$ cat src/rtl/store_buffer.sv
// store_buffer: posted-write FIFO between the MEM stage and data memory.
// Stores are captured in one cycle and drained while the memory port is idle.
// A younger load to a buffered address is answered from the buffer (youngest
// match wins). The pipeline stalls only when a store meets a full buffer.
// Optional feature macro: STORE_BUFFER_COALESCE_EN. When defined, a store that
// hits a buffered address overwrites that entry's data in place, unless the
// hit is the head entry being drained in the same cycle.
module store_buffer #(
   parameter int DEPTH = 4,
   parameter int AW    = 32,
   parameter int DW    = 32
) (
   input  logic                     clk,
   input  logic                     rst,
   input  logic                     cpu_mem_read,
   input  logic                     cpu_mem_write,
   input  logic [AW-1:0]            cpu_addr,
   input  logic [DW-1:0]            cpu_wdata,
   output logic [DW-1:0]            cpu_rdata,
   output logic                     stall,
   output logic                     MemRead,
   output logic                     MemWrite,
   output logic [AW-1:0]            Address,
   output logic [DW-1:0]            WriteData,
   input  logic [DW-1:0]            ReadData,
   output logic [$clog2(DEPTH):0]   count,
   output logic                     empty
);

   localparam int PW = $clog2(DEPTH);
   localparam int CW = PW + 1;
   localparam logic [PW-1:0] PTR_ONE = PW'(1);
   localparam logic [CW-1:0] CNT_ONE = CW'(1);
   localparam logic [CW-1:0] CNT_FULL = CW'(DEPTH);

   logic [AW-1:0] addr_q [DEPTH];
   logic [AW-1:0] addr_d [DEPTH];
   logic [DW-1:0] data_q [DEPTH];
   logic [DW-1:0] data_d [DEPTH];
   logic [PW-1:0] head_q, head_d;
   logic [PW-1:0] tail_q, tail_d;
   logic [CW-1:0] count_q, count_d;

   logic          hit_s;
   logic [PW-1:0] hit_idx_s;
   logic          full_s;
   logic          coalesce_s;
   logic          push_s;
   logic          pop_s;

   assign full_s = (count_q == CNT_FULL);
   assign count  = count_q;
   assign empty  = (count_q == {CW{1'b0}});

   // Find the youngest valid entry whose address matches cpu_addr.
   always_comb begin
      hit_s     = 1'b0;
      hit_idx_s = {PW{1'b0}};
      for (int k = 0; k < DEPTH; k++) begin
         if ((CW'(k) < count_q) && (addr_q[head_q + PW'(k)] == cpu_addr)) begin
            hit_s     = 1'b1;
            hit_idx_s = head_q + PW'(k);
         end else begin
            hit_s     = hit_s;
            hit_idx_s = hit_idx_s;
         end
      end
   end

   // Decide whether a store merges into an existing entry.
   always_comb begin
`ifdef STORE_BUFFER_COALESCE_EN
      // A full buffer whose only match is the head must drain it, so the
      // store cannot merge there and falls back to stall-and-allocate.
      coalesce_s = hit_s && !(full_s && (hit_idx_s == head_q));
`else
      coalesce_s = 1'b0;
`endif
   end

   // Memory-port arbitration, cpu outputs and next-state computation.
   always_comb begin
      cpu_rdata = {DW{1'b0}};
      stall     = 1'b0;
      MemRead   = 1'b0;
      MemWrite  = 1'b0;
      Address   = {AW{1'b0}};
      WriteData = {DW{1'b0}};
      push_s    = 1'b0;
      pop_s     = 1'b0;
      addr_d    = addr_q;
      data_d    = data_q;

      if (cpu_mem_write) begin
         // Store (also covers read+write, which returns zero read data).
         if (coalesce_s) begin
            data_d[hit_idx_s] = cpu_wdata;
         end else if (full_s) begin
            stall     = 1'b1;
            pop_s     = 1'b1;
            MemWrite  = 1'b1;
            Address   = addr_q[head_q];
            WriteData = data_q[head_q];
         end else begin
            push_s         = 1'b1;
            addr_d[tail_q] = cpu_addr;
            data_d[tail_q] = cpu_wdata;
         end
      end else if (cpu_mem_read) begin
         // Load: forward from buffer on hit, otherwise read memory.
         if (hit_s) begin
            cpu_rdata = data_q[hit_idx_s];
         end else begin
            MemRead   = 1'b1;
            Address   = cpu_addr;
            cpu_rdata = ReadData;
         end
      end else if (!empty) begin
         // Idle port: drain the oldest entry.
         pop_s     = 1'b1;
         MemWrite  = 1'b1;
         Address   = addr_q[head_q];
         WriteData = data_q[head_q];
      end else begin
         pop_s = 1'b0;
      end

      head_d  = pop_s  ? (head_q + PTR_ONE) : head_q;
      tail_d  = push_s ? (tail_q + PTR_ONE) : tail_q;
      if (push_s) begin
         count_d = count_q + CNT_ONE;
      end else if (pop_s) begin
         count_d = count_q - CNT_ONE;
      end else begin
         count_d = count_q;
      end
   end

   // Pointer and occupancy registers, cleared by the asynchronous reset.
   always_ff @(posedge clk or negedge rst) begin
      if (!rst) begin
         head_q  <= {PW{1'b0}};
         tail_q  <= {PW{1'b0}};
         count_q <= {CW{1'b0}};
      end else begin
         head_q  <= head_d;
         tail_q  <= tail_d;
         count_q <= count_d;
      end
   end

   // Entry storage; contents are only meaningful while counted as valid.
   always_ff @(posedge clk) begin
      addr_q <= addr_d;
      data_q <= data_d;
   end

endmodule

$ cat config.mk
export PLATFORM = ihp-sg13g2
export DESIGN_NAME = store_buffer
export DESIGN_NICKNAME = d
export VERILOG_FILES = /design/src/rtl/store_buffer.sv
export SDC_FILE = /design/constraint.sdc
export NUM_CORES = 1
export LEC_CHECK = 0
export ABC_AREA = 1
export ABC_CLOCK_PERIOD_IN_PS = 2400
export BUFFER_PORTS_ARGS = -buffer_cell sg13g2_buf_2
export CAP_MARGIN = 40
export CORE_ASPECT_RATIO = 1.4
export CORE_UTILIZATION = 61
export CTS_CLUSTER_SIZE = 4
export DETAILED_ROUTE_END_ITERATION = 10
export PLACE_DENSITY = 0.83
export SYNTH_ARGS = -nofsm -noshare
export SYNTH_HDL_FRONTEND = slang
export SYNTH_SLANG_ARGS = --single-unit
$ cat constraint.sdc
create_clock -name clk -period 2.4 [get_ports clk]
set_input_delay 0.12 -clock clk [delete_from_list [all_inputs] [get_ports clk]]
set_output_delay 0.12 -clock clk [all_outputs]
set_load 0.01 [all_outputs]
==> metrics.cfg, run 1 <==
[floorplanning]
rows = 76
die_height_um = 327
die_x_um = 244
taps = 0
start_util = 0.622
io_pins = 203
die_area_um2 = 79700
core_um2 = 59800

[clocking]
cts.sinks = 263
cts_tree = built
clk_pin_slew_worst_paths_ps = 20
clock_latency_ps = 330
htree_levels = 4
clockRootBuffer = buf_16
ctsLongestPathBuffers = 3
cts_inserted_buffers = 83

[setup_path]
arrival_ps = 3030
crit_path_start_kind = flip-flop
cpPeakStageDelay_ps = 230
critPathSlowestCell = dfrbpq_2
path_common_cell = nand3_1
endpoint_kind = output port
timing.rr.start = count[1]
rrSetupSlack_ps = 230
crit_required_ps = 2280
crit_path_start = head_q[0]
path_class = reg2out
worstPathMaxFanout = 8

[cells_and_area]
final_common_cell = nand2_1
antenna_cells = 0
multiInputGateArea_um2 = 20600
n_fill_cell = 2039
seq_area_um2 = 12900
finalNonFillerCells = 4085
synthToLayoutAreaGrowth_pct = 35.8
layout-drive-gt1-share = 0.170
postLayoutCellArea_um2 = 50500
nets = 4172
fin_util = 0.844
final_cell_mix = nand2_1, buf_1, o21ai_1

[drt]
drc = 0
ant_nets = 0
via_per_inst = 6.79
routedWlPerCell_um = 31.5
dr_total_vias = 27800
routed_wirelength_mm = 129
drt_iter0_markers = 3792
drt_pre_antenna_iters = 6

[pwr]
peakVddDrop_v = 0.0210
finalPower_w = 0.0346
cellLeakagePower_nw = 1090
cellPowerDensity_nw_per_um2 = 685

[sta]
drv_fanout = 1
slew_violations = 0
fmax_ghz = 0.317
hold_violations = 0
finClkSkew_ps = 11.8
rsz0062_at_grt = yes
fin_ws_ps = -752
finalSetupViolCount = 65
worst_slew_pin_slew_ps = 648
min_period_ps = 3150
max-slew-margin-rel = 0.741
holdWs_ps = 63.6
finalCritPeriodShare = 1.31

[min_path]
hold_class = in2reg
min_from = cpu_wdata[0]

[grt]
track_usage = 0.202
grt_pass1_wl_mm = 185
grt_antenna_before_repair = 0
grt_start_max_net_pins = 17
grt_pass1_vias = 24800
globalRouteOverflowTotal = 0

[place]
place_area_um2 = 44000
dp_hpwl_mm = 86.3
place_congestion = 0.722
placed_cells = 3928
io_buffers = 202

[logic_synthesis]
ys_seq_elements = 263
yosysWarnings = 1
synth_compound_area_frac = 0.124
synthCells = 3038
synth_ff_type = dfrbpq_1
avgSynthCellArea_um2 = 12.2
seq_area_frac_synth = 0.346
yosysUniqueCellTypes = 36
synthSimpleGateAreaFrac = 0.377
synth_area_leaders = dfrbpq_1, nand2_1, o21ai_1
synth_xor_area_frac = 0.0218
post-synth-top-area-cell = dfrbpq_1
synth_comb_area_leader = simple AND/OR/NAND/NOR gates
muxShareOfSynthArea = 0.0156
yosys.area.top_type_share = 0.346
synth_area_um2 = 37200

[outcome]
status = finished, violations left
violations = max-fanout violations, negative setup slack

[job]
cap_violations = 0

==> per-layer routing <==
metal	wire length, um	global-route usage
Metal4	28200	0.0743
Metal5	478	0.000132
Metal3	45400	0.254
Metal2	54600	0.512
==> critical path, delay by kind of cell (launching register included) <==
family,cells,cell delay [ps]
simple gates,17,1430
flops,1,230
buf+inv,12,1030
==> what timing repair did <==
action | CTS | global route
endpoints found under the setup margin | 95 | 97
resized for setup | 172 | 78
hold endpoints to repair | 20 | 3
setup buffers | 29 | 21
hold buffers | 10 | 2
pin swaps | 52 | 49
==> logic make-up (layout without fill, tap and decap cells) <==
logic type / Yosys count / count (layout)
AND/OR/NAND/NOR: 1780 / 1780
AO/OA/AOI/OAI: 501 / 501
buffers and inverters: 405 / 1197
flip-flops: 263 / 263
XOR/XNOR: 56 / 56
multiplexers: 32 / 32
other: 1 / 256
==> metrics by stage <==
stage,worst slack [ps],TNS [ps]
after detailed placement,-560,-29960
final,-752,-37500
after CTS,-457,-26520
after floorplan,411,0
after global routing,-955,-48460
after global placement,-459,-24230
==> synth_stat cells, types with 12 or more instances <==
cell      instances
nor4_1           12
a21oi_1         109
nand2b_1         19
xnor2_1          54
buf_16           18
dfrbpq_1        263
nand2_2          36
buf_8            48
nand4_1          17
nor3_1           15
nand3_1         372
o21ai_1         379
buf_1           124
nand2_1        1077
buf_4            23
mux2_1           32
nor2b_1          16
inv_1           174
buf_2            15
nor2_1          195
==> path summary, 6_finish.rpt <==
check | endpoint | depth (start not counted)
min in group asynchronous | head_q[1] | 2
max in group asynchronous | tail_q[0] | 2
setup / recovery | cpu_rdata[21] | 29
setup reg to reg | data_q[59] | 9
hold reg to reg | addr_q[61] | 2
hold / removal | data_q[32] | 3
==> sequential cells by signal, summed over array words and instances, names as in the netlist <==
name / flops
tail_q: 2
addr_q: 128
count: 3
head_q: 2
data_q: 128
==> layout make-up <==
class / instances / share of cell area
Clock buffer: 97 / 0.0871
Clock inverter: 1 / 0.000108
Inverter: 177 / 0.0195
Multi-Input combinational cell: 2369 / 0.407
Sequential cell: 263 / 0.255
Tie cell: 256 / 0.0368
Timing Repair Buffer: 922 / 0.194
==> where the power goes <==
group / switching [W] / internal, W
Clock: 0.00212 / 0.00584
Sequential: 0.00140 / 0.00873
Combinational: 0.00994 / 0.00654
(Power assumes the default switching activity.)
==> run 2: changes to the inputs <==
ABC_AREA = not set   (was 1)
PLACE_DENSITY = 0.82   (was 0.83)
==> metrics.cfg, run 2 <==
[drt]
routed_wirelength_mm = 125  ; -2.5%
drt_pre_antenna_iters = 5  ; -1
drt_iter0_markers = 2918  ; -23%
drc = 0  ; unchanged
routedWlPerCell_um = 37.4  ; +19%
via_per_inst = 7.36  ; +8.3%
dr_total_vias = 24700  ; -11%
ant_nets = 0  ; unchanged

[cells_and_area]
layout-drive-gt1-share = 0.172  ; +0.00180
fin_util = 0.842  ; -0.00248
nets = 3443  ; -17%
synthToLayoutAreaGrowth_pct = 35.4
postLayoutCellArea_um2 = 52900  ; +4.7%
final_common_cell = buf_1
final_cell_mix = buf_1, mux2_1, nand2_1
finalNonFillerCells = 3356  ; -18%
antenna_cells = 0  ; unchanged

[min_path]
hold_class = in2reg

[logic_synthesis]
synth_area_um2 = 39000  ; +5.0%
post-synth-top-area-cell = dfrbpq_1
seq_area_frac_synth = 0.330  ; -0.0163
synth_common_cells = mux2_1, nand2_1, dfrbpq_1
synth_ff_type = dfrbpq_1
ys_seq_elements = 263  ; unchanged
yosysMostFrequentCell = mux2_1
yosys.area.top_type_share = 0.330  ; -0.0163
synth_area_leaders = dfrbpq_1, mux2_1, mux4_1
yosysWarnings = 1  ; unchanged
synthCells = 2391  ; -21%
yosysUniqueCellTypes = 38  ; +5.6%
avgSynthCellArea_um2 = 16.3  ; +33%

[setup_path]
path_class = reg2out
crit_required_ps = 2280  ; about the same
critPathSlowestCell = nand4_1
cpPeakStageDelay_ps = 270  ; +40 ps
crit_buf_inv = 9  ; -3
endpoint_kind = output port
path_common_cell = buf_16
worstPathMaxFanout = 8  ; unchanged
path_cells = buf_8, buf_16, buf_16, buf_16, mux2_2, a22oi_1, a21oi_2, nor2_2, nand4_1, buf_2, buf_8, nor4_2, nor3_2, o21ai_1, nand3_1, buf_8, buf_16, mux2_1, o21ai_1, buf_2
arrival_ps = 3200  ; +170 ps
cp_top_family = buffers and inverters
crit_path_start_kind = flip-flop

[sta]
drv_fanout = 1  ; unchanged
tns_ps = -51200  ; -13700 ps
worst_slew_pin_slew_ps = 417  ; -232 ps
finalCritPeriodShare = 1.38  ; +0.0706
slew_violations = 0  ; unchanged
min_period_ps = 3320  ; +169 ps
max-slew-margin-rel = 0.834  ; +0.0925
fin_ws_ps = -921  ; -169 ps
finalSetupViolCount = 65  ; unchanged
rsz0062_at_grt = yes
fmax_ghz = 0.301  ; -5.1%
finClkSkew_ps = 10.3  ; -1.51 ps
hold_violations = 0  ; unchanged

[job]
cap_violations = 0  ; unchanged

[pwr]
cellLeakagePower_nw = 1240  ; +13%
cellPowerDensity_nw_per_um2 = 656  ; -4.2%
peakVddDrop_v = 0.0149  ; -29%

[clocking]
cts.sinks = 263  ; unchanged
htree_levels = 4  ; unchanged
clk_pin_slew_worst_paths_ps = 20  ; about the same
cts_inserted_buffers = 83  ; unchanged
clock_latency_ps = 320  ; about the same
ctsLongestPathBuffers = 3  ; unchanged
clockRootBuffer = buf_16
cts_tree = built

[grt]
grt_pass1_wl_mm = 170  ; -8.3%
metal2_usage = 0.463  ; -0.0489
metal3_usage = 0.219  ; -0.0352
track_usage = 0.177  ; -0.0251
grt_pass1_vias = 22200  ; -11%
globalRouteOverflowTotal = 0  ; unchanged
gr-usage-metal4 = 0.0578  ; -0.0165
top_usage_layer = Metal2
grt_start_max_net_pins = 17  ; unchanged
grt_antenna_before_repair = 0  ; unchanged

[floorplanning]
die_height_um = 334  ; +2.2%
taps = 0  ; unchanged
rows = 78  ; +2.6%
start_util = 0.621  ; about the same
die_x_um = 249  ; +2.1%
io_pins = 203  ; unchanged
core_um2 = 62800  ; +5.0%
die_area_um2 = 83200  ; +4.3%

[outcome]
violations = max-fanout violations, negative setup slack
status = finished, violations left

[place]
place_congestion = 0.590  ; -18%
place_area_um2 = 45500  ; +3.5%
io_buffers = 202  ; unchanged
placed_cells = 3156  ; -20%
dp_hpwl_mm = 77.5  ; -10%

## run 2: cell count changes in the layout (fill, tap and decap cells not counted), sizes merged, moves of 65 or more
cell	before	now
nand2	1113	303
mux2	32	407
nand3	372	15
o21ai	379	169
a22oi	1	114
nor2	197	104
a21oi	115	30
and4	2	70
buf	1007	940
or4	2	67
## run 2: per-layer routing
| metal | vias to the layer above | wire (um) |
|---|---|---|
| Metal3 | 2541 | 44300 |
| Metal1 | 10400 | - |
| Metal4 | 59 | 23300 |
| Metal2 | 11700 | 57500 |
| Metal5 | - | 344 |
## run 2: logic make-up (layout without fill, tap and decap cells)
| kind of cell | Yosys count | in the layout | synth area share |
|---|---|---|---|
| other | 1 | 256 | 0.000186 |
| XOR/XNOR | 107 | 107 | 0.0398 |
| buffers and inverters | 398 | 1108 | 0.0937 |
| AO/OA/AOI/OAI | 330 | 330 | 0.0841 |
| flip-flops | 263 | 263 | 0.330 |
| AND/OR/NAND/NOR | 822 | 822 | 0.201 |
| multiplexers | 470 | 470 | 0.251 |
## run 2: path summary, 6_finish.rpt
check / start / cells past startpoint / slack [ps] / end
min: cpu_addr[5] / 2 / 40 / addr_q[101]
min reg2reg: addr_q[11] / 2 / 300 / addr_q[11]
max: head_q[1] / 20 / -920 / cpu_rdata[29]
max in group asynchronous: rst / 1 / 2320 / head_q[0]
max reg2reg: count[0] / 9 / 450 / data_q[101]
min in group asynchronous: rst / 1 / 60 / count[1]
## run 2: per-stage QoR
step	hold slack [ps]	power, W	setup slack (ps)
after global routing	-12.0	0.0358	-1100
after global placement	282	0.0239	-497
final	37.0	0.0347	-921
after floorplan	216	0.0201	126
after detailed placement	289	0.0245	-845
after CTS	1.77	0.0331	-713
## run 2: cell type report
cell class,count,area [um^2]
Clock buffer,97,4400
Clock inverter,1,5.44
Fill cell,1801,9960
Inverter,137,758
Multi-Input combinational cell,1729,22600
Sequential cell,263,12900
Tie cell,256,1860
Timing Repair Buffer,873,10400
## run 2: what timing repair did
| item | CTS | global route |
|---|---|---|
| endpoints found under the setup margin | 77 | 68 |
| gates resized for setup | 144 | 69 |
| pin swaps | 53 | 51 |
| hold endpoints to repair | 98 | 0 |
| setup buffers | 35 | 42 |
| hold buffers | 30 | 0 |
## run 2: where the power goes
part / internal, W / switching (W) / total, W
clock network: 0.00584 / 0.00214 / 0.00798
registers: 0.00891 / 0.00149 / 0.0104
logic: 0.00810 / 0.00821 / 0.0163
total: 0.0229 / 0.0118 / 0.0347
==> run 3: changes to the inputs <==
==> constraint.sdc (replaced) <==
create_clock -name clk -period 2.4 [get_ports clk]
set_input_delay 0.72 -clock clk [delete_from_list [all_inputs] [get_ports clk]]
set_output_delay 0.72 -clock clk [all_outputs]
set_load 0.1 [all_outputs]
==> metrics.cfg, run 3 (synthesis gave the netlist of run 2 again) <==
[outcome]
status = finished, violations left
violations = max-fanout violations, negative setup slack

[sta]
drv_fanout = 1  ; unchanged
finClkSkew_ps = 15.1  ; +4.74 ps
finalSetupViolCount = 94  ; +45%
fmax_ghz = 0.226  ; -25%
fin_ws_ps = -2020  ; -1090 ps
worst_slew_pin_slew_ps = 381  ; -35.8 ps
holdWs_ps = 343  ; +306 ps
min_period_ps = 4420  ; +1090 ps
rsz0062_at_grt = yes
slew_violations = 0  ; unchanged
finalCritPeriodShare = 1.84  ; +0.456
max-slew-margin-rel = 0.848  ; +0.0143
hold_violations = 0  ; unchanged

[pwr]
p_int_w = 0.0256  ; +12%
switching_share = 0.400  ; +0.0587
peakVddDrop_v = 0.0176  ; +18%
finalPower_w = 0.0426  ; +23%
combPwrFrac = 0.555  ; +0.085
seqPwrFrac = 0.252  ; -0.048
clockPowerShare = 0.193  ; -0.037
cellLeakagePower_nw = 1110  ; -11%
switchingPower_w = 0.0170  ; +44%
cellPowerDensity_nw_per_um2 = 730  ; +11%

[floorplanning]
io_pins = 203  ; unchanged
rows = 78  ; unchanged
die_area_um2 = 83200  ; unchanged
die_height_um = 334  ; unchanged
start_util = 0.621  ; unchanged
core_um2 = 62800  ; unchanged
taps = 0  ; unchanged
die_x_um = 249  ; unchanged

[drt]
wl_metal3_mm = 58.1  ; +31%
drt_pre_antenna_iters = 10  ; +5
via_per_inst = 8.53  ; +16%
dr_total_vias = 30100  ; +22%
wl_metal2_mm = 67.0  ; +17%
ant_nets = 0  ; unchanged
routedWlPerCell_um = 51.4  ; +38%
drc = 0  ; unchanged
drt_iter0_markers = 5169  ; +77%
maxUsedRoutingLayer = Metal5
dr_wl_metal4_mm = 54.3  ; +130%
routed_wirelength_mm = 182  ; +45%

[setup_path]
crit_required_ps = 1680  ; -600 ps
arrival_ps = 3700  ; +500 ps
endpoint_kind = output port
worstPathMaxFanout = 8  ; unchanged
rrSetupSlack_ps = 230  ; -220 ps
crit_path_start_kind = flip-flop
path_class = reg2out

[grt]
globalRouteOverflowTotal = 0  ; unchanged
grt_start_max_net_pins = 17  ; unchanged
grt_antenna_before_repair = 0  ; unchanged
grt_pass1_wl_mm = 230  ; +35%
grt_pass1_vias = 26400  ; +19%
track_usage = 0.250  ; +0.0723

[clocking]
clk_pin_slew_worst_paths_ps = 20  ; about the same
cts_inserted_buffers = 83  ; unchanged
htree_levels = 4  ; unchanged
ctsLongestPathBuffers = 3  ; unchanged
cts_tree = built
cts.sinks = 263  ; unchanged
clock_latency_ps = 330  ; about the same
clockRootBuffer = buf_16

[cells_and_area]
multiInputGateArea_um2 = 22700  ; +0.63%
antenna_cells = 0  ; unchanged
final_common_cell = buf_1
postLayoutCellArea_um2 = 58400  ; +10%
n_fill_cell = 1143  ; -37%
seq_area_um2 = 12900  ; about the same
fin_util = 0.930  ; +0.0881
final_cell_mix = buf_1, mux2_1, nand2_1
nets = 3619  ; +5.1%
synthToLayoutAreaGrowth_pct = 49.6
layout-drive-gt1-share = 0.218  ; +0.0462

[place]
place_congestion = 0.599  ; +1.4%
dpl_worst_slack_ps = -1430  ; -588 ps
dp_hpwl_mm = 87.3  ; +13%
io_buffers = 202  ; unchanged
place_area_um2 = 51100  ; +12%

[min_path]
hold_class = reg2reg

[job]
cap_violations = 0  ; unchanged

[run 3: changes by cell type in the layout (fill, tap and decap cells not counted), sizes merged]
cell	change
buf	+209
dlygate4sd3	-30
[run 3: area by class of cell]
type | instances | share of cell area
clock buffers | 100 | 0.0757
clock inverters | 1 | 0.0000932
inverters | 137 | 0.0178
repair buffers | 1049 | 0.265
tie cells | 256 | 0.0318
flip-flops and latches | 263 | 0.221
multi-input cells | 1729 | 0.389
[run 3: per-stage QoR]
stage	instances	TNS [ps]
2_1_floorplan	2646	-54440
3_3_place_gp	3366	-72190
3_5_place_dp	3372	-84810
4_1_cts	3513	-87550
5_1_grt	3535	-118340
6_report	3535	-117710
[run 3: worst paths after layout]
path	start	end	cells past startpoint
setup / recovery	head_q[1]	cpu_rdata[17]	20
hold / removal	addr_q[111]	addr_q[111]	1
setup reg to reg	count[2]	addr_q[92]	12
hold reg to reg	addr_q[111]	addr_q[111]	1
max in group asynchronous	rst	count[2]	1
min in group asynchronous	rst	head_q[0]	1
[run 3: repair_timing]
action	in CTS	in global routing
hold buffers	0	0
gates resized for setup	236	87
endpoints found under the setup margin	98	95
pin swaps	69	66
setup buffers	43	25
[run 3: layer usage]
layer | vias to the layer above | GRT usage
Metal1 | 10700 | -
Metal2 | 13800 | 0.616
Metal3 | 4977 | 0.279
Metal4 | 620 | 0.153
Metal5 | - | 0.000544
[run 3: power by group through the flow]
| stage | sequential (W) | combinational [W] | clock, W |
|---|---|---|---|
| CTS | 0.0103 | 0.0207 | 0.00797 |
| global route | 0.0107 | 0.0238 | 0.00832 |
| global placement | 0.00994 | 0.0180 | 0 |
| detailed placement | 0.0101 | 0.0188 | 0 |
| floorplan | 0.00974 | 0.0123 | 0 |
| finish | 0.0107 | 0.0237 | 0.00824 |
[run 3: critical path, stage by stage (launching register included)]
cell	delay, ps
dfrbpq_2	230
buf_16	120
buf_16	80
buf_4	110
mux2_1	200
mux2_1	160
xnor2_1	150
nand4_1	320
nor3_2	240
buf_2	160
nand4_1	140
buf_2	130
buf_1	100
nor2_1	70
o21ai_1	110
nand3_1	130
buf_8	140
buf_16	90
mux2_1	200
o21ai_1	290
buf_16	170
